File: src/rtl/dmem_arbiter_pkg.sv
// Shared types and constants for the two-port data-memory arbiter.
package dmem_arb_pkg;

  localparam int DEF_ADDR_W = 32;
  localparam int DEF_DATA_W = 32;

  // Port indices into the packed request/grant vectors
  localparam int PORT_C = 0;
  localparam int PORT_D = 1;

  // Lock ownership state; the owner is encoded in the state itself
  typedef enum logic [1:0] {
    UNLOCKED = 2'd0,
    LOCKED_C = 2'd1,
    LOCKED_D = 2'd2
  } arb_state_e;

  // Map a winning port index to the locked state it would enter
  function automatic arb_state_e lock_state_of(input logic port);
    return port ? LOCKED_D : LOCKED_C;
  endfunction

endpackage

File: src/rtl/dmem_arbiter_if.sv
// One requester's handshake and data bundle toward the arbiter.
// The requester side is the master; the arbiter side is the slave.
interface dmem_arbiter_if #(
  parameter int ADDR_W = 32,
  parameter int DATA_W = 32
) ();

  logic              req;
  logic              we;
  logic [ADDR_W-1:0] addr;
  logic [DATA_W-1:0] wdata;
  logic              lock;
  logic              gnt;
  logic              rvalid;
  logic [DATA_W-1:0] rdata;

  modport master (
    output req, we, addr, wdata, lock,
    input  gnt, rvalid, rdata
  );

  modport slave (
    input  req, we, addr, wdata, lock,
    output gnt, rvalid, rdata
  );

endinterface

File: src/rtl/dmem_arbiter_arb2_pick.sv
// Combinational two-way picker: honours an active lock owner, otherwise
// resolves ties by round-robin or fixed priority toward port c.
module arb2_pick
  import dmem_arb_pkg::*;
(
  input  logic [1:0] req,
  input  logic       last_gnt,
  input  logic       prio_mode,
  input  arb_state_e lock_owner,
  output logic [1:0] gnt
);

  // One-hot grant selection
  always_comb begin
    gnt = 2'b00;
    case (lock_owner)
      LOCKED_C: gnt[PORT_C] = 1'b1;
      LOCKED_D: gnt[PORT_D] = 1'b1;
      default: begin
        if (req[PORT_C] && req[PORT_D]) begin
          // Round-robin hands the tie to whoever did not win last
          if (prio_mode || (last_gnt == 1'(PORT_D))) begin
            gnt[PORT_C] = 1'b1;
          end else begin
            gnt[PORT_D] = 1'b1;
          end
        end else begin
          gnt = req;
        end
      end
    endcase
  end

endmodule

File: src/rtl/dmem_arbiter.sv
// Shares a single-port word-addressed data memory between the core (c)
// and a debug/loader port (d). Grants are combinational, writes commit at
// the granting edge, reads return one cycle later in a per-port register.
module dmem_arbiter
  import dmem_arb_pkg::*;
#(
  parameter int ADDR_W    = DEF_ADDR_W,
  parameter int DATA_W    = DEF_DATA_W,
  parameter int PRIO_MODE = 0,
  parameter int LOCK_MAX  = 4
) (
  input  logic              clk,
  input  logic              rst_n,
  dmem_arbiter_if.slave     c,
  dmem_arbiter_if.slave     d,
  output logic [ADDR_W-1:0] mem_A,
  output logic              mem_WE,
  output logic [DATA_W-1:0] mem_WD,
  input  logic [DATA_W-1:0] mem_RD,
  output logic              lock_to
);

  localparam int              CNT_W   = $clog2(LOCK_MAX + 1);
  localparam logic [CNT_W-1:0] CNT_MAX = CNT_W'(LOCK_MAX);

  arb_state_e        state_q, state_d;
  logic [CNT_W-1:0]  lock_cnt_q, lock_cnt_d;
  logic              last_gnt_q, last_gnt_d;
  logic              lock_to_q, lock_to_d;
  logic              c_rvalid_q, c_rvalid_d;
  logic              d_rvalid_q, d_rvalid_d;
  logic [DATA_W-1:0] c_rdata_q, c_rdata_d;
  logic [DATA_W-1:0] d_rdata_q, d_rdata_d;

  logic [1:0]        req_v;
  logic [1:0]        lock_v;
  logic [1:0]        we_v;
  logic              held;
  arb_state_e        hold_owner;
  logic [1:0]        pick_gnt;
  logic [1:0]        gnt;
  logic              win_port;

  // Decide whether the current lock owner still keeps the memory this cycle
  always_comb begin
    req_v      = {d.req, c.req};
    lock_v     = {d.lock, c.lock};
    we_v       = {d.we, c.we};
    held       = 1'b0;
    hold_owner = UNLOCKED;
    if ((state_q == LOCKED_C) && c.req && c.lock) begin
      held       = 1'b1;
      hold_owner = LOCKED_C;
    end else if ((state_q == LOCKED_D) && d.req && d.lock) begin
      held       = 1'b1;
      hold_owner = LOCKED_D;
    end
  end

  arb2_pick u_pick (
    .req        (req_v),
    .last_gnt   (last_gnt_q),
    .prio_mode  (PRIO_MODE != 0),
    .lock_owner (hold_owner),
    .gnt        (pick_gnt)
  );

  // State, lock counter, last winner and response registers
  always_ff @(posedge clk) begin
    if (!rst_n) begin
      state_q    <= UNLOCKED;
      lock_cnt_q <= '0;
      last_gnt_q <= 1'(PORT_D);
      lock_to_q  <= 1'b0;
      c_rvalid_q <= 1'b0;
      d_rvalid_q <= 1'b0;
      c_rdata_q  <= '0;
      d_rdata_q  <= '0;
    end else begin
      state_q    <= state_d;
      lock_cnt_q <= lock_cnt_d;
      last_gnt_q <= last_gnt_d;
      lock_to_q  <= lock_to_d;
      c_rvalid_q <= c_rvalid_d;
      d_rvalid_q <= d_rvalid_d;
      c_rdata_q  <= c_rdata_d;
      d_rdata_q  <= d_rdata_d;
    end
  end

  // Next lock state: continue, time out, acquire, or fall back to unlocked
  always_comb begin
    state_d    = state_q;
    lock_cnt_d = lock_cnt_q;
    last_gnt_d = last_gnt_q;
    lock_to_d  = 1'b0;
    if (held) begin
      last_gnt_d = win_port;
      if (lock_cnt_q >= (CNT_MAX - 1'b1)) begin
        // This grant uses up the lock budget; release and flag it next cycle
        state_d    = UNLOCKED;
        lock_cnt_d = '0;
        lock_to_d  = 1'b1;
      end else begin
        lock_cnt_d = lock_cnt_q + 1'b1;
      end
    end else if (|gnt) begin
      last_gnt_d = win_port;
      if (lock_v[win_port]) begin
        state_d    = lock_state_of(win_port);
        lock_cnt_d = CNT_W'(1);
      end else begin
        state_d    = UNLOCKED;
        lock_cnt_d = '0;
      end
    end else begin
      state_d    = UNLOCKED;
      lock_cnt_d = '0;
    end
  end

  // Grants, memory drive and read-capture values
  always_comb begin
    gnt        = rst_n ? pick_gnt : 2'b00;
    win_port   = gnt[PORT_D];
    mem_A      = gnt[PORT_D] ? d.addr  : c.addr;
    mem_WD     = gnt[PORT_D] ? d.wdata : c.wdata;
    mem_WE     = |(gnt & we_v);
    c_rvalid_d = gnt[PORT_C] & ~c.we;
    d_rvalid_d = gnt[PORT_D] & ~d.we;
    c_rdata_d  = c_rvalid_d ? mem_RD : c_rdata_q;
    d_rdata_d  = d_rvalid_d ? mem_RD : d_rdata_q;
  end

  assign c.gnt    = gnt[PORT_C];
  assign d.gnt    = gnt[PORT_D];
  assign c.rvalid = c_rvalid_q;
  assign d.rvalid = d_rvalid_q;
  assign c.rdata  = c_rdata_q;
  assign d.rdata  = d_rdata_q;
  assign lock_to  = lock_to_q;

endmodule

File: src/flat_wrapper.sv
// flat-port wrapper written by rule: the top's interface ports become plain ports
module dmem_arbiter_flat import dmem_arb_pkg::*;
#(
  parameter int ADDR_W    = DEF_ADDR_W,
  parameter int DATA_W    = DEF_DATA_W,
  parameter int PRIO_MODE = 0,
  parameter int LOCK_MAX  = 4
)
  (clk, rst_n, mem_A, mem_WE, mem_WD, mem_RD, lock_to, c_req, c_we, c_addr, c_wdata, c_lock, c_gnt, c_rvalid, c_rdata, d_req, d_we, d_addr, d_wdata, d_lock, d_gnt, d_rvalid, d_rdata);
  dmem_arbiter_if #(.ADDR_W(ADDR_W), .DATA_W(DATA_W)) c_i ();
  dmem_arbiter_if #(.ADDR_W(ADDR_W), .DATA_W(DATA_W)) d_i ();
  input  logic clk;
  input  logic rst_n;
  output logic [ADDR_W-1:0] mem_A;
  output logic mem_WE;
  output logic [DATA_W-1:0] mem_WD;
  input  logic [DATA_W-1:0] mem_RD;
  output logic lock_to;
  input wire logic [$bits(c_i.req)-1:0] c_req;
  input wire logic [$bits(c_i.we)-1:0] c_we;
  input wire logic [$bits(c_i.addr)-1:0] c_addr;
  input wire logic [$bits(c_i.wdata)-1:0] c_wdata;
  input wire logic [$bits(c_i.lock)-1:0] c_lock;
  output wire logic [$bits(c_i.gnt)-1:0] c_gnt;
  output wire logic [$bits(c_i.rvalid)-1:0] c_rvalid;
  output wire logic [$bits(c_i.rdata)-1:0] c_rdata;
  input wire logic [$bits(d_i.req)-1:0] d_req;
  input wire logic [$bits(d_i.we)-1:0] d_we;
  input wire logic [$bits(d_i.addr)-1:0] d_addr;
  input wire logic [$bits(d_i.wdata)-1:0] d_wdata;
  input wire logic [$bits(d_i.lock)-1:0] d_lock;
  output wire logic [$bits(d_i.gnt)-1:0] d_gnt;
  output wire logic [$bits(d_i.rvalid)-1:0] d_rvalid;
  output wire logic [$bits(d_i.rdata)-1:0] d_rdata;
  assign c_i.req = c_req;
  assign c_i.we = c_we;
  assign c_i.addr = c_addr;
  assign c_i.wdata = c_wdata;
  assign c_i.lock = c_lock;
  assign c_gnt = c_i.gnt;
  assign c_rvalid = c_i.rvalid;
  assign c_rdata = c_i.rdata;
  assign d_i.req = d_req;
  assign d_i.we = d_we;
  assign d_i.addr = d_addr;
  assign d_i.wdata = d_wdata;
  assign d_i.lock = d_lock;
  assign d_gnt = d_i.gnt;
  assign d_rvalid = d_i.rvalid;
  assign d_rdata = d_i.rdata;
  dmem_arbiter #(.ADDR_W(ADDR_W), .DATA_W(DATA_W), .PRIO_MODE(PRIO_MODE), .LOCK_MAX(LOCK_MAX)) u_core (.clk(clk), .rst_n(rst_n), .c(c_i), .d(d_i), .mem_A(mem_A), .mem_WE(mem_WE), .mem_WD(mem_WD), .mem_RD(mem_RD), .lock_to(lock_to));
endmodule
File: config.mk
export PLATFORM = asap7
export DESIGN_NAME = dmem_arbiter_flat
export DESIGN_NICKNAME = d
export VERILOG_FILES = /design/src/rtl/dmem_arbiter_pkg.sv /design/src/rtl/dmem_arbiter_if.sv /design/src/rtl/dmem_arbiter_arb2_pick.sv /design/src/rtl/dmem_arbiter.sv /design/src/flat_wrapper.sv
export SDC_FILE = /design/constraint.sdc
export NUM_CORES = 1
export LEC_CHECK = 0
export ABC_AREA = 1
export ABC_CLOCK_PERIOD_IN_PS = 985
export BUFFER_PORTS_ARGS = -buffer_cell BUFx2_ASAP7_75t_R
export CAP_MARGIN = 20
export CORE_ASPECT_RATIO = 1.4
export CORE_MARGIN = 2
export CORE_UTILIZATION = 30
export CORNER = WC
export CTS_BUF_LIST = BUFx4_ASAP7_75t_R BUFx8_ASAP7_75t_R BUFx16f_ASAP7_75t_R
export DETAILED_ROUTE_END_ITERATION = 10
export HOLD_SLACK_MARGIN = 6.0
export MAX_ROUTING_LAYER = M5
export PLACE_DENSITY = 0.54
export SLEW_MARGIN = 0
export SYNTH_ARGS = -nofsm -noshare
export SYNTH_HDL_FRONTEND = slang
export SYNTH_SLANG_ARGS = --single-unit
File: constraint.sdc
# times in ps, capacitances in fF
create_clock -name clk -period 985 [get_ports clk]
set_input_delay 246.25 -clock clk [delete_from_list [all_inputs] [get_ports clk]]
set_output_delay 246.25 -clock clk [all_outputs]
set_load 1 [all_outputs]
Yosys cells after proc, flatten, opt, wreduce, memory -nomap -nowiden
Cells that the tools add are included.
{"block": "word_totals", "regBits": 73, "in_bits": 168, "output_inout_bits": 134, "word_cells": 56}
{"block": "op_classes", "n_addsub": 1, "n_lt_le_gt_ge": 2, "n_eq_ne": 5, "mux": 26, "bitwise_logic": 5, "n_reduce_logical": 9}
{"op": "32-bit two-way mux", "count": 2}
{"op": "2-bit two-way mux", "count": 9}
{"op": "1-bit two-way mux", "count": 11}
{"op": "3-bit two-way mux", "count": 2}
{"op": "1-bit logical AND", "count": 5}
{"op": "2-bit by 1-bit equality test with 1-bit output (second input constant)", "count": 2}
{"op": "2-bit equality test (second input constant)", "count": 2}
{"op": "1-bit case mux with 2 select lines", "count": 2}
{"op": "2-bit OR reduction", "count": 2}
{"op": "3-bit by 1-bit adder with 3-bit output (second input constant)", "count": 1}
{"op": "3-bit by 2-bit greater-or-equal comparator with 1-bit output (second input constant)", "count": 1}
{"op": "1-bit bitwise AND", "count": 2}
{"op": "2-bit bitwise AND", "count": 1}
{"op": "1-bit by 2-bit < comparator with 1-bit output (second input constant)", "count": 1}
{"op": "2-bit != test (second input constant)", "count": 1}
{"op": "1-bit inverter", "count": 2}
{"op": "2-bit AND reduction", "count": 1}
{"op": "2-bit nonzero test", "count": 1}

Logic depth before layout (Yosys ltp)
Gate-level depths: netlist of run 1.
{"block": "depth", "ltp_word": 13, "ltp_mapped": 10, "depth_no_buf": 8}

By module
A second synthesis of run 1 with hierarchy kept.
{"block": "unflattened", "cells_unflattened": 530, "hier_area_um2": 58.466}
{"module": "dmem_arbiter", "instances": 1, "cells_per_inst": 519, "area_each_um2": 57.401, "seq_area_each_um2": 21.287}
{"module": "arb2_pick", "instances": 1, "cells_per_inst": 11, "area_each_um2": 1.064, "seq_area_each_um2": 0.000}

Least setup slack after synthesis of run 1
No wires, ideal clock.
{"block": "synth_timing", "path_kind": "input to output", "start": "input port rst_n", "end": "output port mem_A[0]", "arrival_ps": 501.3, "slack_ps": 237.4, "cell_stages": 7, "cell_sequence": "BUFx4f -> INVx3 -> AOI21x1 -> NAND2x1 -> BUFx4f -> BUFx3 -> AO21x2"}
{"block": "synth_between", "elab_chain_len": 2}
{"element": "from (decl)", "line": "flat_wrapper.sv:13", "rtl": "input logic rst_n;"}
{"element": "2-bit two-way mux", "line": "dmem_arbiter.sv:124", "rtl": "gnt = rst_n ? pick_gnt : 2'b00;"}
{"element": "32-bit two-way mux", "line": "dmem_arbiter.sv:126", "rtl": "mem_A = gnt[PORT_D] ? d.addr : c.addr;"}
{"element": "to (decl)", "line": "flat_wrapper.sv:14", "rtl": "output logic [ADDR_W-1:0] mem_A;"}
No other way between the ends.

Final worst setup path of run 1
{"block": "layout_timing", "start": "input port c_req", "end": "output port mem_WD[8]"}
{"block": "layout_between", "elab_chain_len": 7}
{"element": "from (decl)", "line": "flat_wrapper.sv:19", "rtl": "input wire logic [$bits(c_i.req)-1:0] c_req;"}
{"element": "1-bit logical AND (2 in a row)", "line": "dmem_arbiter.sv:51", "rtl": "if ((state_q == LOCKED_C) && c.req && c.lock) begin"}
{"element": "2-bit two-way mux", "line": "dmem_arbiter.sv:51"}
{"element": "2-bit equality test or 2-bit by 1-bit equality test with 1-bit output (tied branches)", "line": "dmem_arbiter_arb2_pick.sv:16", "rtl": "case (lock_owner)"}
{"element": "1-bit case mux with 2 select lines (*)", "line": "dmem_arbiter_arb2_pick.sv:16"}
{"element": "2-bit two-way mux (*)", "line": "dmem_arbiter.sv:124"}
{"element": "32-bit two-way mux (*)", "line": "dmem_arbiter.sv:127", "rtl": "mem_WD = gnt[PORT_D] ? d.wdata : c.wdata;"}
{"element": "to (decl)", "line": "flat_wrapper.sv:16", "rtl": "output logic [DATA_W-1:0] mem_WD;"}
Every way passes the cells marked *; elsewhere a longest branch is shown, timed or not.

==> run_results.csv, run 1 <==
group,metric,value,unit
placed_design,placed_cell_area,93.37,um2
critical_path,timing.critical_path.to_type,"output pin",
placed_design,io_buffer_count,301,
cts,htreeDepth,3,
power_and_ir_drop,cellPowerDensity,1809,nW/um2
critical_path,cpPeakStageDelay,93,ps
timing,setup_total_negative_slack,0,ps
synthesis,synthesized_net_count,757,
timing,timing.fmax,1.157,GHz
critical_path,rr_endpoint,"u_core.d.rdata[9]",
global_route,pin_count_of_the_biggest_net_entering_global_routing,66,
drt,detailroute.wirelength.m4,357,um
timing,final_max_slew_viol_count,0,
drt,remaining_antenna_violation_count_after_routing,0,
critical_path,critical_path.cell_chain,"BUFx2, AND4x2, INVx2, BUFx3, AND3x1, AO21x2, BUFx2",
synthesis,syn_area_per_cell,0.1222,um2
synthesis,yosysWarningCount,1,
floorplan,die_width,17.09,um
floorplan,die_height,22.33,um
floorplan,initial_core_util,30.58,%
power_and_ir_drop,leakage,1162,nW
timing,finClkSkew,6.532,ps
global_route,grt_pass1_vias,5773,
cts,clock_latency,92,ps
finish,layout-drive-gt1-share,48.09,%
critical_path,timing.critical_path.required,739,ps
critical_path,start_kind,"primary input",
cts,post_cts.repair.setup_buffers,0,
critical_path,crit_type,"primary input to output pin",
synthesis,post_synthesis_cell_area,71.98,um2
cts,cts-resized-gates,0,
critical_path,critical_path.slowest_cell,"BUFx3_ASAP7_75t_R",
min_path,hold_path.class,"register to register",
drt,detail_route.wl_per_cell,2.308,um
finish,fill_cells,1244,
run,max_cap_violations,0,
drt,initial_drc_count,68,
cts,cts_buffer_depth,2,
drt,detail_route.wirelength.m2,780,um
critical_path,rr_startpoint,"u_core.state_q[0]",
finish,design.final.nets,1031,
global_route,first_pass_grt_wire_length,3.357,mm
critical_path,timing.critical_path.max_delay_family,"buffers and inverters",
global_route,global_route.overflow_total,0,
power_and_ir_drop,vdd.ir_drop.worst,0.5957,mV
synthesis,synth_seq_area_share,29.57,%
drt,maxUsedRoutingLayer,"M5",
timing,shortest_period_the_worst_path_allows,864.5,ps
drt,routed-via-count,6031,
floorplan,fp.dieArea,381.6,um2
critical_path,critical_path.n_buffers_inverters,4,
global_route,grt_util_all_layers,9.170,%
placed_design,dp.final_hpwl,1.856,mm
drt,drt-vias-per-instance,6.037,
critical_path,crit_top_cell,"BUFx2_ASAP7_75t_R",
cts,clkTransAtPathRegs,34,ps
timing,timing_hold_violations_final,0,
timing,slew_headroom,8.094,%
cts,cts-root-buf,"BUFx4_ASAP7_75t_R",
placed_design,routabilityCongestion,0.6127,
timing,setup_viol,0,
synthesis,synth_cells,589,
drt,drc,0,
cts,holdBufCountCts,0,
critical_path,reg2reg_depth,8,
floorplan,core.rowCount,67,
min_path,whs_endpoint,"u_core.lock_cnt_q[1]",
finish,layout-area-overhead-vs-synth,31.56,%
min_path,hold_depth,1,
outcome,status,"finished, final reports clean",
timing,rsz0062_at_grt,"no",
cts,clkSinkCount,73,
timing,timing.hold.ws,76.13,ps
cts,numCtsBuffers,9,
drt,wl_m3,954,um
synthesis,synth_cell_type_count,30,
drt,finalWirelength,2.306,mm
cts,tritoncts,"built",
synthesis,synth_seq_cells,73,
min_path,hold_start,"u_core.lock_cnt_q[1]",
timing,layout_worst_path_cycle_share,87.77,%
critical_path,critical_path_arrival,618,ps
drt,detailedRoute.firstPassIterationCount,4,
critical_path,reg2reg_setup_slack,351,ps
timing,worst-slew-pin-transition,294.1,ps
synthesis,ys_async_sr_fraction,0,%
finish,finish.instance_area,94.70,um2
critical_path,critical_path_peak_fanout,59,
floorplan,ios,302,
floorplan,core_area,235.4,um2
power_and_ir_drop,power,171.3,uW
finish,antenna_cells_inserted,0,
synthesis,synthFlopType,"DFFHQNx1_ASAP7_75t_R",
## cell usage in the layout (no fill, tap or decap), drive strengths merged, types with 2 or more instances in the layout
cell type | Yosys | routed
NOR2 | 69 | 69
AOI21 | 5 | 5
AO21 | 64 | 64
OR3 | 2 | 2
OAI21 | 70 | 70
AND2 | 37 | 37
NAND2 | 37 | 37
INV | 79 | 82
BUF | 49 | 322
DFFHQN | 73 | 73
AND3 | 64 | 64
NAND3 | 36 | 36
## sequential cells by signal, summed over array words and instances (netlist names)
name	count
u_core.lock_cnt_q	3
u_core.d.rdata	32
u_core.d.rvalid	1
u_core.last_gnt_q	1
u_core.c.rdata	32
u_core.state_q	2
u_core.c.rvalid	1
u_core.lock_to	1
## logic make-up (layout without fill, tap and decap cells)
group,count (synthesis),count (layout),share of synthesized area (%)
simple gates,246,246,36.91
compound gates,141,141,20.76
other cells,1,1,0.06077
buf+inv,128,404,12.70
flops,73,73,29.57
## cells in the mapped netlist, types with 3 or more instances
library cell,instances,share of area [%]
AND3x1_ASAP7_75t_R,64,7.8
BUFx4_ASAP7_75t_R,3,0.43
AOI21x1_ASAP7_75t_R,5,0.81
NOR2x2_ASAP7_75t_R,20,4.1
NAND2x1_ASAP7_75t_R,36,4.4
AND2x2_ASAP7_75t_R,17,2.1
INVx1_ASAP7_75t_R,74,4.5
AO21x2_ASAP7_75t_R,24,3.4
DFFHQNx1_ASAP7_75t_R,73,30
AO21x1_ASAP7_75t_R,40,4.9
NAND3x1_ASAP7_75t_R,36,8.0
BUFx4f_ASAP7_75t_R,6,0.97
BUFx3_ASAP7_75t_R,5,0.61
BUFx2_ASAP7_75t_R,21,2.1
AND2x4_ASAP7_75t_R,20,4.1
INVx2_ASAP7_75t_R,3,0.24
OAI21x1_ASAP7_75t_R,70,11
BUFx6f_ASAP7_75t_R,8,1.6
NOR2x1_ASAP7_75t_R,49,6.0
BUFx12f_ASAP7_75t_R,4,1.5
## per-stage QoR
step,setup slack [ps],util [%],instances
3_3_place_gp,127.9,39.66,986
2_1_floorplan,237.4,-,589
5_1_grt,108.3,40.22,999
3_5_place_dp,126.0,39.66,986
4_1_cts,125.7,40.22,999
6_report,120.5,40.22,999
## power by group
group | switching (mW) | leakage [nW] | total (mW) | internal [mW]
registers | 0.00221 | 193 | 0.0760 | 0.0736
clock network | 0.0237 | 21.7 | 0.0403 | 0.0166
logic | 0.0259 | 947 | 0.0550 | 0.0281
total | 0.0519 | 1160 | 0.171 | 0.118
## layer usage
layer  vias up  GRT usage, %
M1        2431             -
M2        3032         13.74
M3         409         12.62
M4         159         4.502
M5           0         4.082
M6           0             -
M7           -             -
## worst max-delay path by stage
| stage | slack (ps) | to | depth (start not counted) | from |
|---|---|---|---|---|
| 2_1_floorplan | 237 | mem_A[0] | 7 | rst_n |
| 3_3_place_gp | 128 | mem_WD[10] | 7 | c_req |
| 3_5_place_dp | 126 | mem_WD[12] | 7 | c_req |
| 4_1_cts | 126 | mem_WD[12] | 7 | c_req |
| 5_1_grt | 108 | mem_WD[10] | 7 | c_req |
| 6_report | 120 | mem_WD[8] | 7 | c_req |
## layout make-up
type / instances / area [um2] / share of cell area [%]
Tie cell: 1 / 0.04374 / 0.04619
Clock inverter: 3 / 0.2333 / 0.2463
Inverter: 79 / 3.660 / 3.865
Timing Repair Buffer: 312 / 22.96 / 24.25
Sequential cell: 73 / 21.29 / 22.48
Tap cell: 134 / 3.907 / 4.126
Multi-Input combinational cell: 387 / 41.51 / 43.83
Clock buffer: 10 / 1.094 / 1.155
(Power assumes the default switching activity.)
==> inputs of run 2 (changes only) <==
--- a/config.mk
+++ b/config.mk
@@ -9,6 +9,8 @@
 export ABC_CLOCK_PERIOD_IN_PS = 985
 export BUFFER_PORTS_ARGS = -buffer_cell BUFx2_ASAP7_75t_R
 export CAP_MARGIN = 20
+export CELL_PAD_IN_SITES_DETAIL_PLACEMENT = 0
+export CELL_PAD_IN_SITES_GLOBAL_PLACEMENT = 1
 export CORE_ASPECT_RATIO = 1.4
 export CORE_MARGIN = 2
 export CORE_UTILIZATION = 30
@@ -17,7 +19,7 @@
 export DETAILED_ROUTE_END_ITERATION = 10
 export HOLD_SLACK_MARGIN = 6.0
 export MAX_ROUTING_LAYER = M5
-export PLACE_DENSITY = 0.54
+export PLACE_DENSITY = 0.7
 export SLEW_MARGIN = 0
 export SYNTH_ARGS = -nofsm -noshare
 export SYNTH_HDL_FRONTEND = slang
==> run_results.csv, run 2 (synthesis gave the netlist of run 1 again) <==
group,metric,value,unit
floorplan,core_area,235.4,um2
critical_path,timing.critical_path.required,739,ps
critical_path,timing.critical_path.to_type,"output pin",
power_and_ir_drop,leakage,1180,nW
drt,detail_route.wirelength.m2,828,um
power_and_ir_drop,portion_of_total_power_attributed_to_the_clock_network,30.4,%
power_and_ir_drop,power_report.internal_total,133.7,uW
critical_path,worst_setup_path_startpoint,"rst_n",
finish,final_common_cell,"BUFx2_ASAP7_75t_R",
power_and_ir_drop,netSwitchingFraction,28.12,%
finish,design.final.nets,1030,
placed_design,dp.final_hpwl,1.893,mm
cts,htreeDepth,3,
placed_design,worst_slack_at_placement,143.3,ps
critical_path,crit_type,"primary input to output pin",
run,max_cap_violations,0,
outcome,status,"finished, final reports clean",
floorplan,die_width,17.09,um
cts,clock_latency,93,ps
drt,drc,0,
timing,finClkSkew,7.031,ps
drt,remaining_antenna_violation_count_after_routing,0,
cts,clkSinkCount,73,
timing,final_max_slew_viol_count,0,
drt,routed-via-count,5921,
power_and_ir_drop,vdd.ir_drop.worst,0.7512,mV
power_and_ir_drop,sequentialPowerShare,40.5,%
finish,layout-drive-gt1-share,48.21,%
finish,multi_input_area,41.51,um2
finish,layout-area-overhead-vs-synth,32.67,%
timing,layout_worst_path_cycle_share,85.98,%
floorplan,fp.dieArea,381.6,um2
cts,post_cts.repair.setup_buffers,0,
timing,timing.fmax,1.181,GHz
drt,finalWirelength,2.308,mm
power_and_ir_drop,cellPowerDensity,1966,nW/um2
cts,tritoncts,"built",
floorplan,die_height,22.33,um
critical_path,critical_path_arrival,601,ps
finish,post_layout_nonfiller_instances,1001,
finish,antenna_cells_inserted,0,
finish,fill_cells,1287,
cts,holdBufCountCts,0,
critical_path,critical_path_peak_fanout,68,
drt,wl_m3,934,um
timing,timing_hold_violations_final,0,
critical_path,start_kind,"primary input",
global_route,first_pass_grt_wire_length,3.336,mm
power_and_ir_drop,pwr-share-comb,29.1,%
cts,cts-root-buf,"BUFx4_ASAP7_75t_R",
cts,cts-resized-gates,0,
drt,drt-vias-per-instance,5.915,
min_path,hold_start,"u_core.lock_cnt_q[1]",
critical_path,rr_startpoint,"u_core.state_q[0]",
drt,detailroute.wirelength.m4,362,um
cts,cts_buffer_depth,2,
timing,slew_headroom,24.99,%
drt,initial_drc_count,70,
timing,final_critical_path_setup_slack,138.1,ps
global_route,pin_count_of_the_biggest_net_entering_global_routing,69,
placed_design,dp_cells,985,
placed_design,routabilityCongestion,0.5879,
floorplan,ios,302,
power_and_ir_drop,power,187.7,uW
min_path,hold_path.class,"register to register",
timing,rsz0062_at_grt,"no",
finish,layout_common_cells,"BUFx2_ASAP7_75t_R, INVx1_ASAP7_75t_R, DFFHQNx1_ASAP7_75t_R",
timing,shortest_period_the_worst_path_allows,846.9,ps
drt,detailedRoute.firstPassIterationCount,4,
global_route,grt_pass1_vias,5640,
timing,worst-slew-pin-transition,240.0,ps
cts,clkTransAtPathRegs,37,ps
placed_design,io_buffer_count,301,
finish,ff_latch_area,21.29,um2
timing,setup_viol,0,
cts,numCtsBuffers,9,
floorplan,initial_core_util,30.58,%
drt,detail_route.wl_per_cell,2.306,um
power_and_ir_drop,switching_power,52.79,uW
critical_path,reg2reg_setup_slack,394,ps
floorplan,core.rowCount,67,
global_route,global_route.overflow_total,0,
timing,setup_total_negative_slack,0,ps
global_route,grt_util_all_layers,9.158,%
==> run 2: area by class of cell <==
cell class / instances / share of cell area [%]
multi-input combinational: 387 / 43.47
timing repair buffer: 311 / 23.94
sequential: 73 / 22.29
tap: 134 / 4.092
inverter: 79 / 3.832
clock buffer: 15 / 2.214
clock inverter: 1 / 0.1221
tie: 1 / 0.04580
==> run 2: power groups by stage <==
| stage | combinational, mW | clock (mW) | sequential [mW] |
|---|---|---|---|
| CTS | 0.0557 | 0.0583 | 0.0760 |
| global placement | 0.0555 | 0 | 0.0788 |
| global route | 0.0579 | 0.0603 | 0.0762 |
| detailed placement | 0.0555 | 0 | 0.0788 |
| finish | 0.0546 | 0.0571 | 0.0760 |
| floorplan | 0.0348 | 0 | 0.0785 |
==> run 2: critical path, stage by stage <==
cell and delay [ps]:
BUFx3_ASAP7_75t_R 59, INVx3_ASAP7_75t_R 24, AOI21x1_ASAP7_75t_R 28, BUFx5_ASAP7_75t_R 89, AND3x1_ASAP7_75t_R 67, AO21x1_ASAP7_75t_R 26, BUFx2_ASAP7_75t_R 29
==> run 2: path summary, 6_finish.rpt <==
kind                          end  depth (start not counted)
max reg2reg    u_core.d.rdata[10]                          8
min          u_core.lock_cnt_q[1]                          1
min reg2reg  u_core.lock_cnt_q[1]                          1
max                     mem_A[25]                          7
==> run 2: stage by stage <==
step	util, %	cell area [um2]	hold WS, ps
CTS	40.56	95.50	76.65
detailed placement	39.62	93.27	76.62
finish	40.56	95.50	76.52
global route	40.56	95.50	80.91
floorplan	-	71.98	73.67
global placement	39.62	93.27	75.19
==> run 2: metal layers <==
layer  share of wire, %  global-route usage [%]
M2                   36                   14.28
M3                   40                   12.55
M4                   16                   4.325
M5                  7.9                   3.699
M6                    0                       -
M7                    0                       -
==> inputs of run 3 (changes only) <==
--- a/config.mk
+++ b/config.mk
@@ -17,9 +17,11 @@
 export CORNER = WC
 export CTS_BUF_LIST = BUFx4_ASAP7_75t_R BUFx8_ASAP7_75t_R BUFx16f_ASAP7_75t_R
 export DETAILED_ROUTE_END_ITERATION = 10
+export GPL_TIMING_DRIVEN = 0
 export HOLD_SLACK_MARGIN = 6.0
 export MAX_ROUTING_LAYER = M5
 export PLACE_DENSITY = 0.7
+export REMOVE_ABC_BUFFERS = 1
 export SLEW_MARGIN = 0
 export SYNTH_ARGS = -nofsm -noshare
 export SYNTH_HDL_FRONTEND = slang
==> run_results.csv, run 3 (synthesis gave the netlist of run 1 again) <==
group,metric,value,unit
timing,shortest_period_the_worst_path_allows,970.4,ps
floorplan,die_height,22.33,um
drt,detailroute.wirelength.m4,490,um
cts,numCtsBuffers,9,
run,max_cap_violations,0,
global_route,grt_pass1_vias,5780,
outcome,status,"finished, final reports clean",
floorplan,fp.dieArea,381.6,um2
critical_path,reg2reg_depth,10,
drt,detail_route.wirelength.m2,844,um
drt,remaining_antenna_violation_count_after_routing,0,
timing,timing.fmax,1.031,GHz
timing,layout_worst_path_cycle_share,98.51,%
cts,clkTransAtPathRegs,33,ps
finish,layout_common_cells,"BUFx2_ASAP7_75t_R, INVx1_ASAP7_75t_R, DFFHQNx1_ASAP7_75t_R",
power_and_ir_drop,vdd.ir_drop.worst,0.6110,mV
drt,finalWirelength,2.405,mm
timing,setup_total_negative_slack,0,ps
finish,design.final.nets,1057,
timing,final_max_slew_viol_count,0,
placed_design,worst_slack_at_placement,-274.0,ps
timing,final_critical_path_setup_slack,14.65,ps
finish,final_common_cell,"BUFx2_ASAP7_75t_R",
timing,timing_hold_violations_final,0,
drt,detailedRoute.firstPassIterationCount,4,
finish,antenna_cells_inserted,0,
critical_path,rr_startpoint,"u_core.state_q[0]",
timing,slew_headroom,57.14,%
global_route,global_route.overflow_total,0,
critical_path,critical_path_peak_fanout,27,
drt,drt-vias-per-instance,5.922,
cts,htreeDepth,3,
floorplan,core_area,235.4,um2
critical_path,start_kind,"primary input",
critical_path,critical_path_arrival,724,ps
placed_design,routabilityCongestion,0.5773,
timing,worst-slew-pin-transition,137.1,ps
placed_design,io_buffer_count,301,
critical_path,timing.critical_path.to_type,"output pin",
cts,cts-root-buf,"BUFx4_ASAP7_75t_R",
cts,tritoncts,"built",
drt,detail_route.wl_per_cell,2.339,um
power_and_ir_drop,cellPowerDensity,1798,nW/um2
timing,setup_viol,0,
cts,cts_buffer_depth,2,
finish,layout-drive-gt1-share,49.89,%
floorplan,initial_core_util,30.58,%
cts,holdBufCountCts,0,
floorplan,core.rowCount,67,
timing,timing.hold.ws,77.07,ps
drt,wl_m3,974,um
global_route,grt_util_all_layers,9.500,%
finish,layout-area-overhead-vs-synth,39.11,%
critical_path,timing.critical_path.required,739,ps
floorplan,die_width,17.09,um
min_path,hold_start,"u_core.lock_cnt_q[1]",
min_path,hold_path.class,"register to register",
critical_path,crit_type,"primary input to output pin",
global_route,first_pass_grt_wire_length,3.466,mm
drt,initial_drc_count,67,
critical_path,worst_setup_path_startpoint,"rst_n",
min_path,hold_depth,1,
global_route,pin_count_of_the_biggest_net_entering_global_routing,39,
timing,finClkSkew,4.970,ps
drt,routed-via-count,6088,
drt,drc,0,
cts,clock_latency,91,ps
power_and_ir_drop,leakage,1312,nW
timing,rsz0062_at_grt,"no",
cts,clkSinkCount,73,
placed_design,dp.final_hpwl,2.011,mm
floorplan,ios,302,
[run 3: cell type report]
cell class / instances / area (um2)
fill: 1225 / 135.3
sequential: 73 / 21.29
multi-input combinational: 387 / 41.57
timing repair buffer: 337 / 27.86
timing repair inverter: 1 / 0.08748
inverter: 79 / 3.791
tap: 134 / 3.907
clock buffer: 13 / 1.400
clock inverter: 3 / 0.1895
tie: 1 / 0.04374
[run 3: report_power, final]
part / switching, mW / internal (mW) / leakage, nW
Sequential: 0.00221 / 0.0736 / 193
Combinational: 0.0272 / 0.0313 / 1090
Clock: 0.0239 / 0.0204 / 25.6
Total: 0.0533 / 0.125 / 1310
[run 3: worst max-delay path, stage by stage]
cell                 delay [ps]
BUFx10_ASAP7_75t_R           41
INVx11_ASAP7_75t_R           30
AOI21x1_ASAP7_75t_R          35
BUFx6f_ASAP7_75t_R           33
BUFx6f_ASAP7_75t_R           28
BUFx6f_ASAP7_75t_R           32
BUFx6f_ASAP7_75t_R           34
NAND2x2_ASAP7_75t_R          17
BUFx10_ASAP7_75t_R           46
BUFx6f_ASAP7_75t_R           40
BUFx6f_ASAP7_75t_R           34
AO21x1_ASAP7_75t_R           44
BUFx2_ASAP7_75t_R            36
[run 3: timing repair]
action | in CTS | in global routing
gates resized for setup | 12 | 1
cloned | 1 | 0
setup endpoints to repair | 67 | 1
setup buffers | 3 | 0
pin swaps | 2 | 0
[run 3: through the flow]
step | utilization [%] | std cells | cell area [um2] | total power [mW]
finish | 42.53 | 1028 | 100.1 | 0.1800
global route | 42.53 | 1028 | 100.1 | 0.1867
CTS | 42.51 | 1028 | 100.1 | 0.1818
detailed placement | 41.70 | 1010 | 98.18 | 0.1389
global placement | 39.21 | 975 | 92.32 | 0.1376
floorplan | - | 540 | 66.47 | 0.1098
[run 3: final timing paths]
check,end,slack (ps)
min,u_core.lock_cnt_q[1],77
min reg2reg,u_core.lock_cnt_q[1],77
max reg2reg,u_core.d.rdata[21],421
max,mem_WD[19],15
[run 3: per-layer routing]
| metal | part of all wire (%) | up-vias | GRT usage [%] |
|---|---|---|---|
| M7 | 0 | - | - |
| M6 | 0 | 0 | - |
| M5 | 4.0 | 0 | 2.331 |
| M4 | 20 | 77 | 6.080 |
| M3 | 40 | 433 | 13.07 |
| M2 | 35 | 3092 | 14.68 |
| M1 | - | 2486 | - |
